--- src/rtl/cla_multiword_add_seq.sv ---
// rtl/cla_multiword_add_seq.sv - multiword adder sequencer chaining CLA beats over valid/ready streams

// Carry-lookahead adder: each carry is a flat OR of generate terms gated by propagate runs.
module carry_lookahead_adder #(
  parameter int WIDTH = 16
) (
  input  logic [WIDTH-1:0] a,
  input  logic [WIDTH-1:0] b,
  input  logic             cin,
  output logic [WIDTH-1:0] sum,
  output logic             cout
);

  logic [WIDTH-1:0] g;
  logic [WIDTH-1:0] p;
  logic [WIDTH:0]   c;

  // c[i+1] = g[i] | p[i]g[i-1] | ... | p[i..0]cin, built without referring to other carries
  always_comb begin
    logic acc;
    logic pp;
    g    = a & b;
    p    = a ^ b;
    c    = '0;
    c[0] = cin;
    for (int i = 0; i < WIDTH; i++) begin
      acc = g[i];
      pp  = p[i];
      for (int j = i - 1; j >= 0; j--) begin
        acc = acc | (pp & g[j]);
        pp  = pp & p[j];
      end
      c[i+1] = acc | (pp & cin);
    end
    sum  = p ^ c[WIDTH-1:0];
    cout = c[WIDTH];
  end

endmodule

module cla_multiword_add_seq #(
  parameter int WIDTH     = 16,
  parameter int MAX_WORDS = 8,
  parameter int NW_W      = 4
) (
  input  logic             clk,
  input  logic             rst,
  input  logic             start,
  input  logic [NW_W-1:0]  num_words,
  input  logic             carry_in,
  input  logic             in_valid,
  output logic             in_ready,
  input  logic [WIDTH-1:0] in_a,
  input  logic [WIDTH-1:0] in_b,
  output logic             out_valid,
  input  logic             out_ready,
  output logic [WIDTH-1:0] out_sum,
  output logic             out_last,
  output logic             out_carry,
  output logic             busy,
  output logic             done,
  output logic             err
);

  typedef enum logic [1:0] {IDLE, RUN, FLUSH} state_t;

  state_t           state;
  state_t           state_nxt;
  logic [NW_W-1:0]  nw_reg;
  logic [NW_W-1:0]  beat_cnt;
  logic             carry_reg;
  logic [WIDTH-1:0] add_sum;
  logic             add_cout;
  logic             accept;
  logic             is_last;
  logic             nw_legal;
  logic             start_ok;

  carry_lookahead_adder #(.WIDTH(WIDTH)) u_cla (
    .a    (in_a),
    .b    (in_b),
    .cin  (carry_reg),
    .sum  (add_sum),
    .cout (add_cout)
  );

  assign nw_legal = (num_words != '0) && (num_words <= NW_W'(MAX_WORDS));
  assign start_ok = (state == IDLE) && start && nw_legal;
  assign accept   = in_valid && in_ready;
  assign is_last  = (beat_cnt == (nw_reg - NW_W'(1)));

  // State register
  always_ff @(posedge clk) begin
    if (rst) state <= IDLE;
    else     state <= state_nxt;
  end

  // Next-state: RUN until the last beat is accepted, FLUSH until that beat is drained
  always_comb begin
    state_nxt = state;
    case (state)
      IDLE:    if (start_ok) state_nxt = RUN;
      RUN:     if (accept && is_last) state_nxt = FLUSH;
      FLUSH:   if (out_valid && out_ready) state_nxt = IDLE;
      default: state_nxt = IDLE;
    endcase
  end

  // Handshake and status outputs derived from state and the output stage
  always_comb begin
    in_ready = (state == RUN) && (!out_valid || out_ready);
    busy     = (state != IDLE);
    done     = (state == FLUSH) && out_valid && out_ready;
  end

  // Operation context, carry chain and the one-entry output stage
  always_ff @(posedge clk) begin
    if (rst) begin
      nw_reg    <= '0;
      beat_cnt  <= '0;
      carry_reg <= 1'b0;
      out_valid <= 1'b0;
      out_sum   <= '0;
      out_last  <= 1'b0;
      out_carry <= 1'b0;
      err       <= 1'b0;
    end else begin
      err <= (state == IDLE) && start && !nw_legal;
      if (start_ok) begin
        nw_reg    <= num_words;
        carry_reg <= carry_in;
        beat_cnt  <= '0;
      end
      if (accept) begin
        out_sum   <= add_sum;
        out_valid <= 1'b1;
        out_last  <= is_last;
        out_carry <= is_last ? add_cout : 1'b0;
        carry_reg <= add_cout;
        beat_cnt  <= beat_cnt + NW_W'(1);
      end else if (out_valid && out_ready) begin
        out_valid <= 1'b0;
      end
    end
  end

endmodule

--- config.mk ---
export PLATFORM = ihp-sg13g2
export DESIGN_NAME = cla_multiword_add_seq
export DESIGN_NICKNAME = d
export VERILOG_FILES = /design/src/rtl/cla_multiword_add_seq.sv
export SDC_FILE = /design/constraint.sdc
export NUM_CORES = 1
export LEC_CHECK = 0
export BUFFER_PORTS_ARGS = -buffer_cell sg13g2_buf_4
export CORE_UTILIZATION = 50
export DETAILED_ROUTE_END_ITERATION = 7
export GPL_ROUTABILITY_DRIVEN = 0
export GPL_TIMING_DRIVEN = 0
export PLACE_DENSITY = 0.75
export SETUP_SLACK_MARGIN = 0.1
export SLEW_MARGIN = 20
export SYNTH_ARGS = -nofsm -noshare
export SYNTH_HDL_FRONTEND = slang
export SYNTH_HIERARCHICAL = 1
export SYNTH_SLANG_ARGS = --single-unit
--- constraint.sdc ---
create_clock -name clk -period 1.51 [get_ports clk]
set_input_delay 0.151 -clock clk [delete_from_list [all_inputs] [get_ports clk]]
set_output_delay 0.151 -clock clk [all_outputs]
set_load 0.02 [all_outputs]
==> results of run 1 <==
==> final cells by class <==
class	count	area, um^2	share of cell area [%]
clock inverters	1	5.44	0.0903
repair buffers	102	1360	22.6
inverters	14	76.2	1.26
clock buffers	9	131	2.17
multi-input cells	251	2610	43.4
plain buffers	9	96.2	1.60
tie cells	31	225	3.73
flip-flops and latches	31	1520	25.2
==> where the power goes <==
| group | switching [W] | internal (W) |
|---|---|---|
| combinational | 0.000241 | 0.000259 |
| sequential | 0.0000184 | 0.00116 |
| clock | 0.000199 | 0.000220 |
| total | 0.000458 | 0.00164 |
==> critical path, delay by kind of cell <==
kind | cells | cell delay [ns]
compound gates | 4 | 0.47
buf+inv | 5 | 0.44
simple gates | 3 | 0.30
xor+xnor | 2 | 0.25
==> final timing paths <==
kind	start	to	slack (ns)	depth (start not counted)
setup / recovery	in_a[3]	out_sum[7]	-0.008	14
setup reg to reg	carry_reg	out_sum[9]	0.06	10
hold reg to reg	out_sum[2]	out_sum[2]	0.30	2
hold / removal	num_words[3]	nw_reg[3]	0.12	3
==> layer usage <==
layer,up-vias,part of all wire [%],global-route usage (%)
Metal1,1336,-,-
Metal2,1095,56,22.2
Metal3,68,41,12.4
Metal4,0,2.7,0.118
Metal5,-,0,0
==> cell families (layout without fill, tap and decap cells) <==
group	Yosys count	count (layout)	synth area share [%]
compound gates	78	78	18.3
xor+xnor	36	36	12.3
buf+inv	23	135	4.07
flops	31	31	35.8
mux	4	4	1.71
other cells	1	31	0.171
simple gates	133	133	27.6
==> placed cells by master (no fill, tap or decap), drive strengths merged, types with 4 or more instances in the layout <==
master,n
or2,8
nand2b,7
a21oi,37
tiehi,31
nand2,52
nor4,4
o21ai,24
dfrbpq,31
a221oi,6
nand4,5
xnor2,29
buf,120
nand3,9
nor2,18
nor3,8
a21o,8
nor2b,6
nand3b,7
inv,15
xor2,7
mux2,4
==> through the flow <==
| stage | worst slack, ns | util, % | TNS, ns | cells |
|---|---|---|---|---|
| 2_1_floorplan | 0.111 | - | 0 | 336 |
| 3_3_place_gp | -0.174 | 67.4 | -1.10 | 399 |
| 3_5_place_dp | -0.313 | 68.2 | -1.94 | 408 |
| 4_1_cts | 0.0663 | 72.3 | 0 | 431 |
| 5_1_grt | -0.107 | 75.6 | -0.500 | 448 |
| 6_report | -0.00823 | 75.6 | -0.00823 | 448 |
==> what timing repair did <==
| action | in CTS | in global routing |
|---|---|---|
| endpoints found under the setup margin | 8 | 14 |
| pin swaps | 12 | 28 |
| resized for setup | 8 | 21 |
| setup buffers | 13 | 17 |
==> flow_metrics.py, run 1 <==
metrics = {
    "timing": {
        "max_slew_margin_pct": 91.3,
        "whs_ns": 0.117,
        "fin_worst_skew_ns": 0.00444,
        "min_period_ns": 1.52,
        "setup_viol": 1,
        "grt_setup_unrepaired": "true",
        "slew_violations": 0,
        "drv_fanout": 0,
        "setup_slack_ns": -0.00823,
        "final_hold_viol_count": 0,
        "clock.fmax_mhz": 659,
        "tightestPinTransition_ns": 0.218,
        "finalCritPeriodShare_pct": 101,
    },
    "critical_path": {
        "cp_max_fo": 3,
        "cp.required_ns": 1.61,
        "crit_path_end_kind": "flop",
        "critical_path.cell_chain": "buf_16 -> xnor2_1 -> nor4_2 -> a221oi_1 -> buf_2 -> o21ai_1 -> buf_1 -> buf_1 -> buf_2 -> nand2_2 -> o21ai_1 -> xnor2_1 -> nand2_1 -> a21oi_2",
        "crit_path_start_kind": "input port",
        "slowest_stage": "nor4_2",
        "worstPathArrival_ns": 1.62,
        "crit_type": "in -> reg",
        "slowest_delay_ns": 0.17,
    },
    "floorplan": {
        "core_area_mm2": 0.00797,
        "die_width_um": 127,
        "rows": 23,
        "die_y_um": 127,
        "taps": 0,
        "initial_core_util_pct": 53.2,
        "fp.dieArea_mm2": 0.0161,
        "pin_count": 65,
    },
    "placement": {
        "portBuffers": 63,
        "dp_hpwl_um": 7630,
        "dpl_cell_area_mm2": 0.00544,
    },
    "global_route": {
        "grt_pass1_wl_um": 15400,
        "antenna_found_initial": 0,
        "grt_max_degree": 9,
        "overflow": 0,
        "grtUsageTotal_pct": 8.40,
        "grt_pass1_vias": 2496,
    },
    "logic_synthesis": {
        "yosysTopAreaCell": "dfrbpq_1",
        "synthesis.area_mm2": 0.00424,
        "yosysMostFrequentCell": "nand2_1",
        "yosysUniqueCellTypes": 36,
        "synth-seq-area-share_pct": 35.8,
        "yosys-top-cells-area": "dfrbpq_1, xnor2_1, nand2_1, a21oi_1, o21ai_1",
        "ys.flop_type": "dfrbpq_1",
        "synth_top_area_share_pct": 35.8,
        "ys_ff_latch": 31,
        "synthTopCellsByCount": "nand2_1, a21oi_1, dfrbpq_1, xnor2_1, o21ai_1",
        "ys.warnings.count": 4,
        "netlist_instances": 306,
        "syn_area_per_cell_um2": 13.9,
    },
    "final_layout": {
        "syn_to_final_growth_pct": 42.2,
        "largest_reg_flops": 16,
        "fin_nets": 491,
        "layout-drive-gt1-share_pct": 23.9,
        "final_area_mm2": 0.00603,
        "fillCellCount": 371,
        "diodes": 0,
    },
    "routing": {
        "drt_iter0_drc": 106,
        "dr_wl_metal4_um": 258,
        "wl_um": 9420,
        "drt-metal2-wl_um": 5270,
        "drc": 0,
        "wl_metal3_um": 3890,
        "via_per_inst": 5.58,
        "wire_per_inst_um": 21.0,
        "vias": 2499,
        "ant_nets": 0,
        "drt-pass1-iter-count": 4,
    },
    "status": {
        "outcome": "finished with violations",
        "failed_checks": "setup timing",
    },
    "cts": {
        "clk-insertion-delay-late_ns": 0.22,
        "cts_buffer_depth": 2,
        "ctsHoldBuffers": 0,
        "tritoncts": "done",
        "numCtsBuffers": 9,
        "htreeDepth": 3,
        "cts_sinks": 31,
        "clockRootBuffer": "buf_4",
        "path_clk_slew_ns": 0.04,
    },
    "job": {
        "maxCapViolations": 0,
    },
    "power_and_ir_drop": {
        "irDropWorstVdd_mv": 8.73,
        "pwr_density_cell_mw_per_mm2": 348,
        "power_w": 0.00209,
        "leakage_nw": 165,
    },
    "worst_hold_path": {
        "hold_path_class": "in -> reg",
    },
}
(Power assumes the default switching activity.)
==> run 2: changes to the inputs <==
--- a/config.mk
+++ b/config.mk
@@ -6,6 +6,7 @@
 export NUM_CORES = 1
 export LEC_CHECK = 0
 export BUFFER_PORTS_ARGS = -buffer_cell sg13g2_buf_4
+export CAP_MARGIN = 15
 export CORE_UTILIZATION = 50
 export DETAILED_ROUTE_END_ITERATION = 7
 export GPL_ROUTABILITY_DRIVEN = 0
==> constraint.sdc (replaced) <==
create_clock -name clk -period 1.51 [get_ports clk]
set_input_delay 0.151 -clock clk [delete_from_list [all_inputs] [get_ports clk]]
set_output_delay 0.151 -clock clk [all_outputs]
set_load 0.1 [all_outputs]
==> run 2 against run 1 <==
The flow now finishes without violations. First-iteration DRC count grew 64%. Routed wire length grew 1.6%. Non-clock buffer count decreased by 14. Count of clock-buffer cells in the layout rose by 6. Clock power increased by 15%. Largest power group unchanged. Sequential cell count is the same. Highest routed layer is now Metal5. Clock skew up 0.0016 ns. Global-route usage down 0.12 points.
==> flow_metrics.py, run 2 (synthesis results as in run 1) <==
metrics = {
    "power_and_ir_drop": {
        "power_w": 0.00222,
        "leakage_nw": 170,
        "pwr_density_cell_mw_per_mm2": 377,
        "irDropWorstVdd_mv": 4.19,
    },
    "timing": {
        "grt_setup_unrepaired": "true",
        "drv_fanout": 0,
        "finalCritPeriodShare_pct": 93.9,
        "final_hold_viol_count": 0,
        "clock.fmax_mhz": 705,
        "slew_violations": 0,
        "setup_viol": 0,
        "setup_slack_ns": 0.0926,
        "tightestPinTransition_ns": 0.221,
        "max_slew_margin_pct": 91.2,
        "fin_worst_skew_ns": 0.00607,
        "min_period_ns": 1.42,
    },
    "critical_path": {
        "critical_path.cell_chain": "a221oi_1 -> buf_2 -> o21ai_1 -> a221oi_1 -> buf_1 -> or2_2 -> xor2_1 -> nand2_1 -> a21oi_1",
        "path_buf_inv": 2,
        "slowest_stage": "a221oi_1",
        "critical_path.startpoint": "carry_reg",
        "crit_path_end_kind": "flop",
        "worst_r2r_endpoint": "out_sum[8]",
        "crit_type": "reg -> reg",
        "crit_path_start_kind": "flop",
        "cp_max_fo": 5,
        "crit_top_cell": "a221oi_1",
        "slowest_delay_ns": 0.23,
        "worstPathArrival_ns": 1.52,
        "cp_top_family": "compound AO/OA/AOI/OAI gates",
        "cp.required_ns": 1.62,
        "r2r_slack_ns": 0.09,
        "ff2ff_path_depth": 9,
        "r2r-start": "carry_reg",
    },
    "routing": {
        "drt_iter0_drc": 174,
        "vias": 2512,
        "via_per_inst": 5.71,
        "wire_per_inst_um": 21.7,
        "drc": 0,
        "wl_metal3_um": 4080,
        "ant_nets": 0,
        "dr_wl_metal4_um": 396,
        "wl_um": 9570,
        "drt-metal2-wl_um": 5080,
        "drt-pass1-iter-count": 4,
    },
    "global_route": {
        "overflow": 0,
        "grt_pass1_vias": 2485,
        "antenna_found_initial": 0,
        "grt_pass1_wl_um": 14900,
        "grt_max_degree": 9,
        "grtUsageTotal_pct": 8.28,
    },
    "worst_hold_path": {
        "worstHoldStart": "num_words[3]",
        "hold_path_depth": 3,
        "hold_path_class": "in -> reg",
        "holdPathEnd": "nw_reg[3]",
    },
    "floorplan": {
        "fp.dieArea_mm2": 0.0161,
        "die_y_um": 127,
        "core_area_mm2": 0.00797,
        "taps": 0,
        "initial_core_util_pct": 53.2,
        "rows": 23,
        "die_width_um": 127,
        "pin_count": 65,
    },
    "placement": {
        "dp_hpwl_um": 7520,
        "post-place-ws_ns": -0.239,
        "portBuffers": 63,
    },
    "final_layout": {
        "largest_reg_flops": 16,
        "syn_to_final_growth_pct": 39.1,
        "layout-drive-gt1-share_pct": 23.6,
        "most-common-layout-cells": "buf_4, nand2_1, tiehi",
        "final_common_cell": "buf_4",
        "fin_nets": 477,
        "diodes": 0,
    },
    "cts": {
        "tritoncts": "done",
        "ctsHoldBuffers": 0,
        "path_clk_slew_ns": 0.04,
        "cts_buffer_depth": 2,
        "cts_sinks": 31,
        "numCtsBuffers": 9,
        "clk-insertion-delay-late_ns": 0.23,
        "clockRootBuffer": "buf_4",
        "htreeDepth": 3,
    },
    "job": {
        "maxCapViolations": 0,
    },
    "status": {
        "outcome": "completed",
    },
}
[run 2: cell type report]
cell class | count | area (um^2)
plain buffers | 9 | 96.2
clock buffers | 15 | 174
clock inverters | 1 | 5.44
fillers | 380 | 2070
inverters | 14 | 76.2
multi-input cells | 251 | 2610
flip-flops and latches | 31 | 1520
tie cells | 31 | 225
repair buffers | 88 | 1190
[run 2: per-stage QoR]
stage	util, %	setup TNS [ns]	std cells	cell area [um^2]	hold WS (ns)
floorplan	-	0	336	4470	0.255
global placement	67.5	-1.11	399	5380	0.291
detailed placement	68.3	-1.67	408	5450	0.295
CTS	71.3	0	429	5680	0.0928
global route	74.0	-0.135	440	5900	0.0858
finish	74.0	0	440	5900	0.101
[run 2: power breakdown]
| part | internal (W) | switching, W |
|---|---|---|
| Sequential | 0.00116 | 0.0000189 |
| Clock | 0.000264 | 0.000217 |
| Combinational | 0.000241 | 0.000322 |
[run 2: how the worst max path moves through the flow]
stage                  end  slack (ns)  depth (start not counted)
6_report        out_sum[8]        0.09                          9
4_1_cts        out_sum[14]        0.10                         13
3_3_place_gp     out_carry       -0.18                         11
5_1_grt          carry_reg       -0.04                         13
2_1_floorplan     state[0]        0.05                          6
3_5_place_dp     out_carry       -0.24                         11
[run 2: worst reg2reg max path, stage delays in order (launching register included)]
cell      delay (ns)
dfrbpq_2        0.21
a221oi_1        0.17
buf_2           0.14
o21ai_1         0.11
a221oi_1        0.23
buf_1           0.12
or2_2           0.08
xor2_1          0.10
nand2_1         0.06
a21oi_1         0.06
[run 2: layer usage]
metal,global-route usage [%],vias to the layer above,share of wire [%]
Metal5,0,-,0.073
Metal3,12.9,79,43
Metal1,-,1314,-
Metal4,0.177,2,4.1
Metal2,20.9,1117,53
[run 2: timing repair]
item,CTS,global route
setup buffers,5,11
endpoints found under the setup margin,7,12
pin swaps,5,22
resized for setup,2,17
==> run 3: changes to the inputs <==
--- a/config.mk
+++ b/config.mk
@@ -7,13 +7,12 @@
 export LEC_CHECK = 0
 export BUFFER_PORTS_ARGS = -buffer_cell sg13g2_buf_4
 export CAP_MARGIN = 15
-export CORE_UTILIZATION = 50
+export CORE_UTILIZATION = 36
 export DETAILED_ROUTE_END_ITERATION = 7
 export GPL_ROUTABILITY_DRIVEN = 0
 export GPL_TIMING_DRIVEN = 0
-export PLACE_DENSITY = 0.75
 export SETUP_SLACK_MARGIN = 0.1
-export SLEW_MARGIN = 20
+export SLEW_MARGIN = 30
 export SYNTH_ARGS = -nofsm -noshare
 export SYNTH_HDL_FRONTEND = slang
 export SYNTH_HIERARCHICAL = 1
==> run 3 against run 2 <==
Global-route usage shrank 2.0 points. Via count decreased by 5.3%. Non-clock buffer count grew 7. Setup slack improved by 0.0059 ns. Cell area up 0.37%. Power decreased by 0.21%. Sequential power about the same. Largest power group unchanged.
==> flow_metrics.py, run 3 (synthesis results as in run 1) <==
metrics = {
    "critical_path": {
        "slowest_delay_ns": 0.17,
        "cp_top_family": "simple AND/OR/NAND/NOR gates",
        "worstPathArrival_ns": 1.50,
        "path_buf_inv": 3,
        "cp.required_ns": 1.60,
        "crit_type": "in -> reg",
        "critical_path.cell_chain": "buf_16 -> xnor2_1 -> nor4_2 -> a221oi_1 -> buf_2 -> nor2_2 -> a221oi_1 -> buf_1 -> nor2_2 -> a21o_1 -> and4_1 -> nand2_1 -> a21oi_1",
        "crit_path_end_kind": "flop",
        "cp_max_fo": 4,
        "slowest_stage": "nor4_2",
        "r2r_slack_ns": 0.14,
        "crit_path_start_kind": "input port",
    },
    "global_route": {
        "overflow": 0,
        "grt_pass1_wl_um": 14700,
        "grtUsageTotal_pct": 6.33,
        "grtUsagemetal2_pct": 15.9,
        "grt_max_degree": 9,
        "top_usage_layer": "Metal2",
        "antenna_found_initial": 0,
        "grt_pass1_vias": 2425,
        "gr-usage-metal3_pct": 10.1,
        "grt_util_metal4_pct": 0,
    },
    "worst_hold_path": {
        "hold_path_class": "in -> reg",
    },
    "final_layout": {
        "most-common-layout-cells": "buf_4, nand2_1, buf_1",
        "final_util_pct": 51.8,
        "syn_to_final_growth_pct": 39.6,
        "final_common_cell": "buf_4",
        "layout-drive-gt1-share_pct": 21.9,
        "fin_cells": 447,
        "fin_nets": 484,
        "largest_reg_flops": 16,
        "diodes": 0,
    },
    "power_and_ir_drop": {
        "seqPwrFrac_pct": 53.1,
        "p_switching_w": 0.000549,
        "pwr-share-comb_pct": 25.5,
        "pwr_density_cell_mw_per_mm2": 374,
        "leakage_nw": 374,
        "irDropWorstVdd_mv": 10.4,
        "p_int_w": 0.00167,
        "power_frac_clock_pct": 21.4,
        "swShare_pct": 24.8,
    },
    "timing": {
        "final_hold_viol_count": 0,
        "max_slew_margin_pct": 91.2,
        "fin_worst_skew_ns": 0.00734,
        "slew_violations": 0,
        "whs_ns": 0.102,
        "setup_viol": 0,
        "tightestPinTransition_ns": 0.222,
        "drv_fanout": 0,
        "clock.fmax_mhz": 708,
        "fin_setup_tns_ns": 0,
        "min_period_ns": 1.41,
        "finalCritPeriodShare_pct": 93.5,
        "grt_setup_unrepaired": "true",
    },
    "routing": {
        "ant_nets": 0,
        "drt-metal2-wl_um": 5210,
        "wl_um": 9310,
        "drt_iter0_drc": 140,
        "vias": 2380,
        "via_per_inst": 5.32,
        "wl_metal3_um": 3870,
        "drt-pass1-iter-count": 4,
        "drc": 0,
        "wire_per_inst_um": 20.8,
        "dr_wl_metal4_um": 233,
    },
    "floorplan": {
        "pin_count": 65,
        "die_width_um": 144,
        "core_area_mm2": 0.0114,
        "taps": 0,
        "fp.dieArea_mm2": 0.0206,
        "initial_core_util_pct": 37.1,
        "rows": 28,
        "die_y_um": 144,
    },
    "cts": {
        "tritoncts": "done",
        "ctsHoldBuffers": 0,
        "cts_buffer_depth": 2,
        "numCtsBuffers": 9,
        "path_clk_slew_ns": 0.04,
        "clk-insertion-delay-late_ns": 0.22,
        "clockRootBuffer": "buf_4",
        "htreeDepth": 3,
        "cts_sinks": 31,
    },
    "job": {
        "maxCapViolations": 0,
    },
    "placement": {
        "portBuffers": 63,
        "dp_hpwl_um": 7390,
        "dp_cells": 408,
    },
    "status": {
        "outcome": "completed",
    },
}
run 3: cell types whose count changed in the layout (fill, tap and decap cells not counted), sizes merged:
cell | before | now
buf | 112 | 119
run 3: layout make-up:
type	instances	area, um^2
Fill cell	700	5510
Clock buffer	15	174
Inverter	14	76.2
Sequential cell	31	1520
Clock inverter	1	5.44
Buffer	9	96.2
Multi-Input combinational cell	251	2580
Tie cell	31	225
Timing Repair Buffer	95	1240
run 3: path summary, 6_finish.rpt:
path / start / end / depth (start not counted)
worst min register to register: out_sum[13] / out_sum[13] / 2
worst max-delay path: in_a[0] / out_sum[14] / 13
worst max register to register: carry_reg / out_sum[13] / 10
worst min-delay path: start / err / 3
run 3: power groups by stage:
stage / Sequential (W) / Combinational (W) / Clock [W]
2_1_floorplan: 0.00127 / 0.000261 / 0
3_3_place_gp: 0.00119 / 0.000502 / 0
3_5_place_dp: 0.00119 / 0.000515 / 0
4_1_cts: 0.00118 / 0.000531 / 0.000489
5_1_grt: 0.00118 / 0.000613 / 0.000531
6_report: 0.00118 / 0.000565 / 0.000474
run 3: per-stage QoR:
step                cell area (um^2)  power [W]  setup WS (ns)
global route                    5920    0.00232         0.0159
finish                          5920    0.00222         0.0984
floorplan                       4470    0.00153         0.0525
CTS                             5710    0.00220         0.0880
detailed placement              5450    0.00171         -0.247
global placement                5380    0.00169         -0.219
run 3: timing repair:
action / 4_1_cts / 5_1_grt
endpoints found under the setup margin: 7 / 11
pin swaps: 7 / 28
hold endpoints to repair: 0 / 0
gates resized for setup: 2 / 12
cloned: 0 / 0
setup buffers: 9 / 14
run 3: per-layer routing:
layer	part of all wire, %	vias up
Metal3	42	48
Metal2	56	1010
Metal5	0	-
Metal1	-	1322
Metal4	2.5	0
run 3: worst register-to-register path, delay by kind of cell, from the launching register on:
| kind | cells | stage delay, ns |
|---|---|---|
| buffers and inverters | 2 | 0.25 |
| XOR/XNOR | 1 | 0.12 |
| AND/OR/NAND/NOR | 2 | 0.11 |
| flip-flops | 1 | 0.20 |
| AO/OA/AOI/OAI | 5 | 0.56 |
